[src/rtl/assertion_pkg.sv]
// Shared types and constants for the assertion counter scanner.
// Optional build macro: ASSERT_SCAN_AUTO_EN (auto-sweep on first failure).
package assertion_pkg;

  localparam int DATA_W     = 32;
  localparam int ADDR_W     = 32;
  localparam int IDX_W      = 6;
  localparam int WCNT_W     = 16;
  localparam int CNT_STRIDE = 4;

  localparam logic [DATA_W-1:0] TIMEOUT_FILL = 32'hDEAD_BEEF;

  typedef enum logic [2:0] {
    IDLE,
    REQ,
    WAIT,
    NEXT,
    DONE
  } scan_state_e;

endpackage

[src/rtl/assert_fail_capture.sv]
// First-failure capture: edge detect, free-running cycle counter,
// sticky flag and timestamp with host clear.
module assert_fail_capture
  import assertion_pkg::*;
(
  input  logic              clk,
  input  logic              rst,
  input  logic              assertion_failed,
  input  logic              fail_clr,
  output logic              fail_seen,
  output logic [DATA_W-1:0] fail_time,
  output logic              cap_pulse
);

  logic              af_q;
  logic [DATA_W-1:0] cycle_cnt;
  logic              rise;
  logic              cap;

  // A rising edge captures when idle or when a clear arrives with it.
  assign rise = assertion_failed & ~af_q;
  assign cap  = rise & (~fail_seen | fail_clr);

  // Edge history, timestamp counter and sticky capture state.
  always_ff @(posedge clk or posedge rst) begin
    if (rst) begin
      af_q      <= 1'b0;
      cycle_cnt <= '0;
      fail_seen <= 1'b0;
      fail_time <= '0;
      cap_pulse <= 1'b0;
    end else begin
      af_q      <= assertion_failed;
      cycle_cnt <= cycle_cnt + 1'b1;
      cap_pulse <= cap;
      if (cap) begin
        fail_seen <= 1'b1;
        fail_time <= cycle_cnt;
      end else if (fail_clr) begin
        fail_seen <= 1'b0;
        fail_time <= '0;
      end
    end
  end

endmodule

[src/rtl/assertion_scanner.sv]
// Sweeps assertion counters into a snapshot buffer via a req/ack
// read port. Optional macro ASSERT_SCAN_AUTO_EN: sweep on new failure.
module assertion_scanner
  import assertion_pkg::*;
#(
  parameter int          NUM_CNT   = 16,
  parameter logic [31:0] BASE_ADDR = 32'h0000_0000,
  parameter int          TIMEOUT   = 255
) (
  input  logic        assert_clk,
  input  logic        assert_rst,
  input  logic        scan_start,
  output logic        scan_busy,
  output logic        scan_done,
  output logic        timeout_err,
  output logic [31:0] cnt_addr,
  output logic        cnt_req,
  input  logic        cnt_ack,
  input  logic [31:0] cnt_data,
  input  logic        assertion_failed,
  output logic        fail_seen,
  output logic [31:0] fail_time,
  input  logic        fail_clr,
  input  logic [5:0]  rd_idx,
  output logic [31:0] rd_data
);

  scan_state_e state, state_d;

  logic [IDX_W-1:0]  idx, idx_d;
  logic [WCNT_W-1:0] wcnt, wcnt_d;
  logic              req_d;
  logic [ADDR_W-1:0] addr_d;
  logic              done_d;
  logic              terr_d;
  logic              snap_we;
  logic [DATA_W-1:0] snap_wdata;
  logic              cap_pulse;
  logic              start_req;

  logic [DATA_W-1:0] snap [NUM_CNT];

  assert_fail_capture u_cap (
    .clk              (assert_clk),
    .rst              (assert_rst),
    .assertion_failed (assertion_failed),
    .fail_clr         (fail_clr),
    .fail_seen        (fail_seen),
    .fail_time        (fail_time),
    .cap_pulse        (cap_pulse)
  );

`ifdef ASSERT_SCAN_AUTO_EN
  assign start_req = scan_start | cap_pulse;
`else
  logic cap_unused;
  assign cap_unused = cap_pulse;
  assign start_req  = scan_start;
`endif

  assign scan_busy = (state != IDLE);

  // FSM state register.
  always_ff @(posedge assert_clk or posedge assert_rst) begin
    if (assert_rst) state <= IDLE;
    else            state <= state_d;
  end

  // Next-state and next-value logic for the sweep.
  always_comb begin
    state_d    = state;
    idx_d      = idx;
    wcnt_d     = wcnt;
    req_d      = cnt_req;
    addr_d     = cnt_addr;
    done_d     = 1'b0;
    terr_d     = timeout_err;
    snap_we    = 1'b0;
    snap_wdata = cnt_data;
    unique case (state)
      IDLE: begin
        if (start_req) begin
          idx_d   = '0;
          terr_d  = 1'b0;
          state_d = REQ;
        end
      end
      REQ: begin
        req_d   = 1'b1;
        addr_d  = BASE_ADDR
                + ADDR_W'(idx) * ADDR_W'(CNT_STRIDE);
        wcnt_d  = '0;
        state_d = WAIT;
      end
      WAIT: begin
        if (cnt_ack) begin
          snap_we    = 1'b1;
          snap_wdata = cnt_data;
          req_d      = 1'b0;
          state_d    = NEXT;
        end else if (wcnt == WCNT_W'(TIMEOUT - 1)) begin
          snap_we    = 1'b1;
          snap_wdata = TIMEOUT_FILL;
          terr_d     = 1'b1;
          req_d      = 1'b0;
          state_d    = NEXT;
        end else begin
          wcnt_d = wcnt + 1'b1;
        end
      end
      NEXT: begin
        if (idx == IDX_W'(NUM_CNT - 1)) begin
          state_d = DONE;
        end else begin
          idx_d   = idx + 1'b1;
          state_d = REQ;
        end
      end
      DONE: begin
        done_d  = 1'b1;
        state_d = IDLE;
      end
      default: state_d = IDLE;
    endcase
  end

  // Registered handshake outputs, index and wait counter.
  always_ff @(posedge assert_clk or posedge assert_rst) begin
    if (assert_rst) begin
      idx         <= '0;
      wcnt        <= '0;
      cnt_req     <= 1'b0;
      cnt_addr    <= '0;
      scan_done   <= 1'b0;
      timeout_err <= 1'b0;
    end else begin
      idx         <= idx_d;
      wcnt        <= wcnt_d;
      cnt_req     <= req_d;
      cnt_addr    <= addr_d;
      scan_done   <= done_d;
      timeout_err <= terr_d;
    end
  end

  // Snapshot buffer; untouched entries keep their value.
  always_ff @(posedge assert_clk or posedge assert_rst) begin
    if (assert_rst) begin
      for (int i = 0; i < NUM_CNT; i++) snap[i] <= '0;
    end else begin
      for (int i = 0; i < NUM_CNT; i++) begin
        if (snap_we && idx == IDX_W'(i)) snap[i] <= snap_wdata;
      end
    end
  end

  // Registered host read; out-of-range indices return zero.
  always_ff @(posedge assert_clk or posedge assert_rst) begin
    if (assert_rst) begin
      rd_data <= '0;
    end else begin
      rd_data <= '0;
      for (int i = 0; i < NUM_CNT; i++) begin
        if (rd_idx == IDX_W'(i)) rd_data <= snap[i];
      end
    end
  end

endmodule

[config.mk]
export PLATFORM = ihp-sg13g2
export DESIGN_NAME = assertion_scanner
export DESIGN_NICKNAME = d
export VERILOG_FILES = /design/src/rtl/assertion_pkg.sv /design/src/rtl/assert_fail_capture.sv /design/src/rtl/assertion_scanner.sv
export SDC_FILE = /design/constraint.sdc
export NUM_CORES = 1
export LEC_CHECK = 0
export BUFFER_PORTS_ARGS = -buffer_cell sg13g2_buf_1
export CORE_MARGIN = 20
export CORE_UTILIZATION = 65
export CTS_BUF_LIST = sg13g2_buf_16
export CTS_CLUSTER_DIAMETER = 30
export DETAILED_ROUTE_END_ITERATION = 7
export HOLD_SLACK_MARGIN = 0.05
export PLACE_DENSITY_LB_ADDON = 0.05
export SLEW_MARGIN = 15
export SYNTH_ARGS = -nofsm -noshare
export SYNTH_HDL_FRONTEND = slang
export SYNTH_SLANG_ARGS = --single-unit
export TNS_END_PERCENT = 1
[constraint.sdc]
create_clock -name assert_clk -period 21.2 [get_ports assert_clk]
set_input_delay 4.24 -clock assert_clk [delete_from_list [all_inputs] [get_ports assert_clk]]
set_output_delay 4.24 -clock assert_clk [all_outputs]
set_load 0.02 [all_outputs]
==> impl_metrics.tcl, run 1 <==
set metrics [dict create \
    htree_levels 5 \
    vias 19850 \
    core_area_um2 81650 \
    postLayoutCellArea_um2 62720 \
    register_area_um2 31550 \
    fmax_ghz 0.1652 \
    rsz0062_at_grt "false" \
    dpl_cell_area_um2 52260 \
    synth_top_area_cell "dfrbpq_1" \
    end_kind "flip-flop" \
    synth_top_area_frac 0.5842 \
    cpMostUsedCell "buf_1" \
    cts_buffer_depth 4 \
    diodes 0 \
    syn2layout_area_growth_pct 16.12 \
    grt-ovfl-total 0 \
    first_pass_iters 5 \
    yosysSeqAreaShare 0.5842 \
    yosys_warnings 1 \
    hold_path.class "flip-flop to flip-flop" \
    irDropWorstVdd_uv 1364 \
    critPathLaunchType "input port" \
    relSlewSlack 0.3791 \
    gp_congestion 0.5028 \
    hold_ws_ns 0.2827 \
    nFillCells 2919 \
    synth_seq_cells 644 \
    grt_max_degree 17 \
    viasPerCell 7.210 \
    tightest_slew_ns 1.557 \
    crit_required_ns 21.46 \
    grt_pass1_vias 20860 \
    cpPeakStageDelay_ns 0.98 \
    die_area_um2 107800 \
    num_rows 75 \
    io_pins 145 \
    dp_hpwl_um 78070 \
    cpMaxStageDelayCell "nor3_1" \
    initialDrtViolationCount 1188 \
    die_y_um 328.3 \
    outcome "complete, but fails checks" \
    die_x_um 328.3 \
    fin_worst_skew_ns 0.04034 \
    tap_cells 0 \
    violations "max-fanout violations" \
    cts_root_buf "buf_16" \
    fin_crit_sh 0.2855 \
    synth_area_leaders "dfrbpq_1 (58%), mux2_1 (17%), a22oi_1 (5.6%), buf_8 (3.5%), buf_16 (2.6%)" \
    place.port_buffers 118 \
    grt_pass1_wl_um 168100 \
    powerDensity_nw_per_um2 69.97 \
    layout_min_cycle_time_ns 6.052 \
    critPathKind "input port to flip-flop" \
    drt-total-wl_um 113800 \
    leakagePower_nw 1785 \
    fin_nets 2690 \
    hold_viol 0 \
    fin_util 0.7682 \
    synth_cell_types 35 \
    grt_use_total 0.1366 \
    crit_path_max_fanout 8 \
    start_util 0.6615 \
    arrival_ns 6.31 \
    place_inst 2439 \
    cap_violations 0 \
    post_synth.cell_area_avg_um2 23.61 \
    cts_hold_buf 0 \
    syn_inst 2288 \
    drv_fanout 1 \
    insertion_delay_ns 0.42 \
    wl_per_cell_um 41.34 \
    cts.sinks 644 \
    drv_slew 0 \
    finalSetupViolCount 0 \
    final_cells 2753 \
    cts_setup_buffers 0 \
    numCtsBuffers 205 \
    multi_input_area_um2 16990 \
    drtAntennaViolNets 0 \
    cts_tree "done" \
    cts_resized 0 \
    grt_antenna_before_repair 0 \
    path_cells "buf_1 -> inv_1 -> nor3_1 -> buf_1 -> buf_1 -> nand2_1 -> o21ai_1" \
    fin_tns_setup_ns 0 \
    synth_area_um2 54010 \
    route.detailed.drc 0 \
    clk_pin_slew_worst_paths_ns 0.02 \
    layout-drive-gt1-share 0.1133 \
]
-- logic make-up after synthesis --
family                 after synthesis  share of synthesized area
XOR/XNOR                            32                   0.008602
flip-flops                         644                     0.5842
AND/OR/NAND/NOR                    387                    0.07130
other                                1                  0.0001344
AO/OA/AOI/OAI                      349                    0.06848
multiplexers                       494                     0.1660
buffers and inverters              381                     0.1013
-- critical path: cells and delay by family --
family                 cells  cell delay [ns]
AOI/OAI and AO/OA          1             0.05
buffers and inverters      4             0.92
and+or+nand+nor            2             1.10
-- path summary, 6_finish.rpt --
path	from	endpoint	slack, ns	cells past startpoint
max in group asynchronous	assert_rst	snap[18]$_DFFE_PP0P_	15.19	10
worst min-delay path	u_cap.cycle_cnt[30]$_DFF_PP0_	u_cap.fail_time[30]$_DFFE_PP0P_	0.28	2
worst max-delay path	cnt_ack	snap[14]$_DFFE_PP0P_	15.15	7
min in group asynchronous	assert_rst	snap[381]$_DFFE_PP0P_	4.13	2
worst min register to register	u_cap.cycle_cnt[30]$_DFF_PP0_	u_cap.fail_time[30]$_DFFE_PP0P_	0.28	2
worst max register to register	wcnt[3]$_DFFE_PP0P_	snap[277]$_DFFE_PP0P_	18.35	8
-- cell usage after synthesis, drive strengths merged --
| library cell | number |
|---|---|
| a21o | 6 |
| nand3b | 8 |
| a21oi | 12 |
| and2 | 13 |
| dfrbpq | 644 |
| and3 | 9 |
| xnor2 | 23 |
| mux2 | 494 |
| or3 | 4 |
| or4 | 3 |
| or2 | 60 |
| a22oi | 281 |
| nand2b | 7 |
| buf | 301 |
| nand4 | 75 |
| and4 | 12 |
| nor4 | 20 |
| nor2b | 11 |
| nand2 | 101 |
| nor2 | 18 |
| inv | 80 |
| xor2 | 9 |
| nor3 | 20 |
| nand3 | 26 |
| o21ai | 50 |
| tielo | 1 |
-- power by group --
| group | internal, mW | switching (mW) |
|---|---|---|
| Sequential | 1.98 | 0.0964 |
| Combinational | 0.147 | 0.120 |
| Clock | 1.49 | 0.558 |
| Total | 3.61 | 0.774 |
-- state kept, by name, indices dropped and copies added, names as in the netlist --
name / flops
u_cap.fail_seen: 1
snap: 512
state: 3
idx: 6
u_cap.fail_time: 32
rd_data: 32
cnt_req: 1
cnt_addr: 6
wcnt: 16
u_cap.cycle_cnt: 32
scan_done: 1
u_cap.af_q: 1
timeout_err: 1
-- metrics by stage --
stage	worst slack, ns	power (mW)
finish	15.15	4.389
global route	15.08	4.478
CTS	15.20	4.379
detailed placement	14.76	2.342
global placement	14.82	2.330
floorplan	5.952	2.352
-- per-layer routing --
layer | wire length, um | GRT usage | vias to the layer above
Metal5 | 0 | 0 | -
Metal4 | 3286 | 0.002336 | 2
Metal3 | 54360 | 0.2342 | 482
Metal2 | 56170 | 0.3179 | 9891
Metal1 | - | - | 9473
-- cells in the final DEF, fill, tap and decap left out, drive strengths merged, types with 9 or more instances in the layout --
master / count
and4: 12
mux2: 494
xor2: 9
or2: 60
nand3: 26
dfrbpq: 644
buf: 640
a22oi: 281
a21oi: 12
nor2: 18
nor4: 20
nor2b: 11
and3: 9
nor3: 20
xnor2: 23
o21ai: 50
tielo: 26
inv: 181
nand2: 101
and2: 13
nand4: 75
-- final cells by class --
cell class | count | share of cell area
Timing Repair Buffer | 427 | 0.04941
Clock inverter | 101 | 0.01276
Sequential cell | 644 | 0.5030
Tie cell | 26 | 0.003009
Multi-Input combinational cell | 1262 | 0.2708
Inverter | 80 | 0.006943
Clock buffer | 213 | 0.1540
Power figures use the tool's default switching activity.
==> run 2: changes to the inputs <==
ABC_AREA = 1   (was default)
CORE_UTILIZATION = 60   (was 65)
clock period = 5.6 ns   (was 21.2 ns; I/O delays follow)
==> impl_metrics.tcl, run 2 <==
set metrics [dict create \
    outcome "complete, but fails checks" \
    violations "max-fanout violations" \
    start_util 0.6105 \
    num_rows 75 \
    cts_hold_buf 0 \
    cts_resized 0 \
    layout_common_cells "dfrbpq_1 (644), buf_1 (482), nand2_1 (426)" \
    grt_max_degree 17 \
    ys.flop_type "dfrbpq_1" \
    grt_pass1_wl_um 176000 \
    relSlewSlack 0.6568 \
    cpMostUsedCell "nor3_2" \
    yosys_warnings 1 \
    fin_util 0.7586 \
    min_path_cells 1 \
    cpMaxStageDelayCell "nand4_1" \
    postLayoutCellArea_um2 61840 \
    die_x_um 328.0 \
    cts.sinks 644 \
    path_cells "nand3_1 -> nor3_2 -> nand4_1 -> nor3_2 -> nand4_1 -> nor3_2 -> nand4_1 -> nor3_2 -> nand4_1 -> nor3_2 -> nand3_1 -> nor2b_1" \
    grt_use_total 0.1421 \
    first_pass_iters 5 \
    crit_path_max_fanout 5 \
    drt-total-wl_um 118200 \
    htree_levels 5 \
    hold_viol 0 \
    drv_slew 0 \
    wl_per_cell_um 35.96 \
    arrival_ns 3.51 \
    largest-register "snap" \
    initialDrtViolationCount 1698 \
    rsz0062_at_grt "false" \
    cts_buffer_depth 4 \
    synth_seq_cells 644 \
    grt_pass1_vias 22970 \
    synth_area_um2 49760 \
    syn_inst 2716 \
    crit_required_ns 5.88 \
    drv_fanout 1 \
    grt_antenna_before_repair 0 \
    place.port_buffers 118 \
    post_synth.cell_area_avg_um2 18.32 \
    yosysSeqAreaShare 0.6341 \
    synth_most_common_cell "dfrbpq_1" \
    numCtsBuffers 203 \
    layout-drive-gt1-share 0.08701 \
    drtAntennaViolNets 0 \
    final_common_cell "dfrbpq_1" \
    end_kind "flip-flop" \
    layout_setup_ws_ns 2.371 \
    finalSetupViolCount 0 \
    syn2layout_area_growth_pct 24.27 \
    fin_tns_setup_ns 0 \
    tightest_slew_ns 0.8606 \
    core_area_um2 81510 \
    fin_crit_sh 0.5766 \
    cpPeakStageDelay_ns 0.40 \
    critPathLaunchType "flip-flop" \
    die_area_um2 107600 \
    cts_root_buf "buf_16" \
    cap_violations 0 \
    tap_cells 0 \
    dp_hpwl_um 83440 \
    synth_top_area_frac 0.6341 \
    clk_pin_slew_worst_paths_ns 0.02 \
    rr_worst_depth 12 \
    io_pins 145 \
    synth_cell_types 30 \
    cts_tree "done" \
    synth_area_leaders "dfrbpq_1 (63%), o21ai_1 (7.1%), nand2_1 (6.2%), a22oi_1 (4.6%), buf_1 (3.5%)" \
    fin_worst_skew_ns 0.02587 \
    synth_top_area_cell "dfrbpq_1" \
    powerDensity_nw_per_um2 276.1 \
    dpl_cell_area_um2 51600 \
    vias 23130 \
    yosys-top-cells-count "dfrbpq_1 (644), nand2_1 (426), o21ai_1 (388), buf_1 (243), a22oi_1 (210)" \
    fin_nets 3225 \
    gp_congestion 0.5051 \
    dp_slack_ns 2.226 \
    route.detailed.drc 0 \
    fmax_ghz 0.3097 \
    die_y_um 328.0 \
    power.total_mw 17.08 \
    cts_setup_buffers 0 \
    viasPerCell 7.036 \
    diodes 0 \
    nFillCells 3146 \
    leakagePower_nw 1780 \
    largest_register_ffs 512 \
    grt-ovfl-total 0 \
    irDropWorstVdd_uv 4660 \
    hold_path.class "flip-flop to flip-flop" \
    layout_min_cycle_time_ns 3.229 \
    insertion_delay_ns 0.42 \
    critPathKind "flip-flop to flip-flop" \
]
run 2: changes by cell type in the layout (fill, tap and decap cells not counted), moves of 55 or more:
cell	delta
o21ai_1	+338
buf_1	+55
mux2_1	-417
nand2_1	+326
inv_1	+94
a22oi_1	-71
a21oi_1	+128
nor2_1	+185
run 2: cells by family (layout without fill, tap and decap cells):
group                     after synthesis  count (layout)  synth area share
muxes                                  77              77           0.02808
other                                   1              26         0.0001459
xor gates and xnor gates               16              16          0.004668
and+or+nand+nor                       794             794            0.1264
DFF                                   644             644            0.6341
AOI/OAI and AO/OA                     768             768            0.1506
buffers and inverters                 416             962           0.05602
run 2: worst paths after layout:
path	end	start	slack [ns]
hold reg to reg	u_cap.cycle_cnt[20]$_DFF_PP0_	u_cap.cycle_cnt[20]$_DFF_PP0_	0.28
max in group asynchronous	u_cap.cycle_cnt[7]$_DFF_PP0_	assert_rst	3.15
hold / removal	u_cap.cycle_cnt[20]$_DFF_PP0_	u_cap.cycle_cnt[20]$_DFF_PP0_	0.28
setup reg to reg	u_cap.cycle_cnt[30]$_DFF_PP0_	u_cap.cycle_cnt[1]$_DFF_PP0_	2.37
setup / recovery	u_cap.cycle_cnt[30]$_DFF_PP0_	u_cap.cycle_cnt[1]$_DFF_PP0_	2.37
min in group asynchronous	wcnt[0]$_DFFE_PP0P_	assert_rst	0.99
run 2: per-layer routing:
layer	part of all wire	track usage	wire length [um]
Metal3	0.44	0.2259	52330
Metal2	0.49	0.3496	58030
Metal4	0.065	0.005830	7732
Metal5	0.0011	0	130
run 2: area by class of cell:
type	count	area, um2	share of cell area
Clock buffer	209	9480	0.1533
Clock inverter	102	760.2	0.01229
Inverter	166	918.1	0.01485
Multi-Input combinational cell	1655	15420	0.2493
Sequential cell	644	31550	0.5102
Tie cell	26	188.7	0.003051
Timing Repair Buffer	485	3525	0.05701
run 2: per-stage QoR:
stage                     std cells  hold slack (ns)
after floorplan                2741           0.2600
after global placement         2976           0.2700
after detailed placement       2976           0.2729
after CTS                      3287           0.2783
after global routing           3287           0.2925
final                          3287           0.2790
run 2: power breakdown:
group,switching [mW],internal [mW]
clock,2.06,5.51
sequential,0.433,7.91
combinational,0.721,0.443
total,3.21,13.9
run 2: critical path, delay by kind of cell (launching register included):
family           cells  cell delay (ns)
AND/OR/NAND/NOR     12             2.89
flip-flops           1             0.22
==> run 3: changes to the inputs <==
CORE_UTILIZATION = 54   (was 60)
clock period = 2.8 ns   (was 5.6 ns; I/O delays follow)
==> impl_metrics.tcl, run 3 (synthesized netlist as in run 2, its figures left out) <==
set metrics [dict create \
    outcome "complete, but fails checks" \
    violations "max-fanout violations" \
    layout_common_cells "dfrbpq_1 (644), buf_1 (445), nand2_1 (426)" \
    layout_min_cycle_time_ns 2.526 \
    register_area_um2 31550 \
    clkPwrFrac 0.452 \
    clk_pin_slew_worst_paths_ns 0.02 \
    die_area_um2 118000 \
    powerDensity_nw_per_um2 549.4 \
    end_kind "flip-flop" \
    dp_slack_ns 0.1808 \
    hold_path.class "input port to flip-flop" \
    p_seq_frac 0.481 \
    route.detailed.drc 0 \
    drtAntennaViolNets 0 \
    rsz0062_at_grt "false" \
    fin_nets 3286 \
    final_cells 3357 \
    die_y_um 343.6 \
    fin_tns_setup_ns 0 \
    viasPerCell 6.802 \
    final_common_cell "dfrbpq_1" \
    fmax_ghz 0.3959 \
    io_pins 145 \
    grt-ovfl-total 0 \
    first_pass_iters 5 \
    cts_resized 0 \
    insertion_delay_ns 0.41 \
    dr_wl_metal4_um 5183 \
    layout-drive-gt1-share 0.1165 \
    layout_setup_ws_ns 0.2742 \
    vias 22830 \
    start_util 0.5493 \
    core_area_um2 90590 \
    num_rows 79 \
    hold_viol 0 \
    tap_cells 0 \
    cts_buffer_depth 4 \
    drv_fanout 1 \
    fin_util 0.6961 \
    cts_tree "done" \
    die_x_um 343.6 \
    largest-register "snap" \
    leakagePower_nw 2280 \
    critPathLaunchType "flip-flop" \
    place_inst 3025 \
    grt_pass1_wl_um 177200 \
    place.port_buffers 118 \
    finalSetupViolCount 0 \
    relSlewSlack 0.7392 \
    crit_path_max_fanout 5 \
    crit_required_ns 3.08 \
    largest_register_ffs 512 \
    wl_per_cell_um 35.65 \
    syn2layout_area_growth_pct 26.73 \
    drt-metal2-wl_um 60590 \
    htree_levels 5 \
    grt_pass1_vias 23060 \
    tightest_slew_ns 0.6540 \
    grt_max_degree 17 \
    grt_use_total 0.1308 \
    drt-total-wl_um 119700 \
    switching_power_mw 6.500 \
    nFillCells 3896 \
    initialDrtViolationCount 1527 \
    arrival_ns 2.81 \
    numCtsBuffers 212 \
    fin_worst_skew_ns 0.02502 \
    drv_slew 0 \
    multi_input_area_um2 15420 \
    diodes 0 \
    metal3_length_um 53820 \
    cts.sinks 644 \
    cts_root_buf "buf_16" \
    p_int_mw 28.14 \
    dp_hpwl_um 84870 \
    gp_congestion 0.5021 \
    critPathKind "flip-flop to flip-flop" \
    irDropWorstVdd_uv 24270 \
    power_frac_comb 0.067 \
    switching_share 0.1876 \
    fin_crit_sh 0.9021 \
    grt_antenna_before_repair 1 \
    cap_violations 0 \
]
==> run 3: final timing paths <==
| kind | start | end | slack [ns] | cells past startpoint |
|---|---|---|---|---|
| max reg2reg | u_cap.cycle_cnt[0]$_DFF_PP0_ | u_cap.cycle_cnt[30]$_DFF_PP0_ | 0.27 | 13 |
| min | assertion_failed | u_cap.af_q$_DFF_PP0_ | 0.25 | 1 |
| min reg2reg | u_cap.cycle_cnt[15]$_DFF_PP0_ | u_cap.cycle_cnt[15]$_DFF_PP0_ | 0.29 | 1 |
| max | u_cap.cycle_cnt[0]$_DFF_PP0_ | u_cap.cycle_cnt[30]$_DFF_PP0_ | 0.27 | 13 |
| min in group asynchronous | assert_rst | snap[38]$_DFFE_PP0P_ | 0.58 | 3 |
| max in group asynchronous | assert_rst | snap[338]$_DFFE_PP0P_ | 1.48 | 6 |
==> run 3: worst max-delay path, cell delays in order, from the launching register on <==
cell      delay, ns
dfrbpq_1       0.21
nand3_1        0.21
nor3_2         0.18
nand4_1        0.19
nor3_2         0.16
nand4_1        0.23
nor3_2         0.17
nand4_1        0.18
nor3_2         0.19
nand4_1        0.14
buf_2          0.12
nor3_2         0.15
nand3_1        0.17
nor2b_1        0.11
==> run 3: power groups by stage <==
stage          Sequential (mW)  Clock (mW)  Combinational, mW
2_1_floorplan             16.5           0               1.62
5_1_grt                   16.8        16.1               2.63
4_1_cts                   16.6        15.6               2.31
3_5_place_dp              16.7           0               2.26
6_report                  16.7        15.6               2.33
3_3_place_gp              16.6           0               2.17
==> run 3: area by class of cell <==
cell class | count | share of cell area
Tie cell | 26 | 0.002992
Clock buffer | 216 | 0.1554
Clock inverter | 113 | 0.01361
Timing Repair Buffer | 537 | 0.06857
Inverter | 166 | 0.01467
Multi-Input combinational cell | 1655 | 0.2445
Sequential cell | 644 | 0.5003
==> run 3: through the flow <==
stage / hold WS [ns] / power [mW] / instance area, um2
2_1_floorplan: 0.2600 / 18.14 / 49950
3_3_place_gp: 0.2719 / 18.81 / 52380
3_5_place_dp: 0.2794 / 18.96 / 52380
4_1_cts: 0.1775 / 34.59 / 63040
5_1_grt: 0.1623 / 35.53 / 63060
6_report: 0.2482 / 34.64 / 63060
==> run 3: timing repair <==
action / CTS / global route
setup buffers: 0 / 3
endpoints found under the setup margin: 0 / 3
hold buffers: 0 / 0
==> run 3: layer usage <==
| layer | track usage | share of wire | vias to the layer above |
|---|---|---|---|
| Metal1 | - | - | 10970 |
| Metal2 | 0.3191 | 0.51 | 11140 |
| Metal3 | 0.2119 | 0.45 | 723 |
| Metal4 | 0.002837 | 0.043 | 4 |
| Metal5 | 0 | 0.00065 | - |
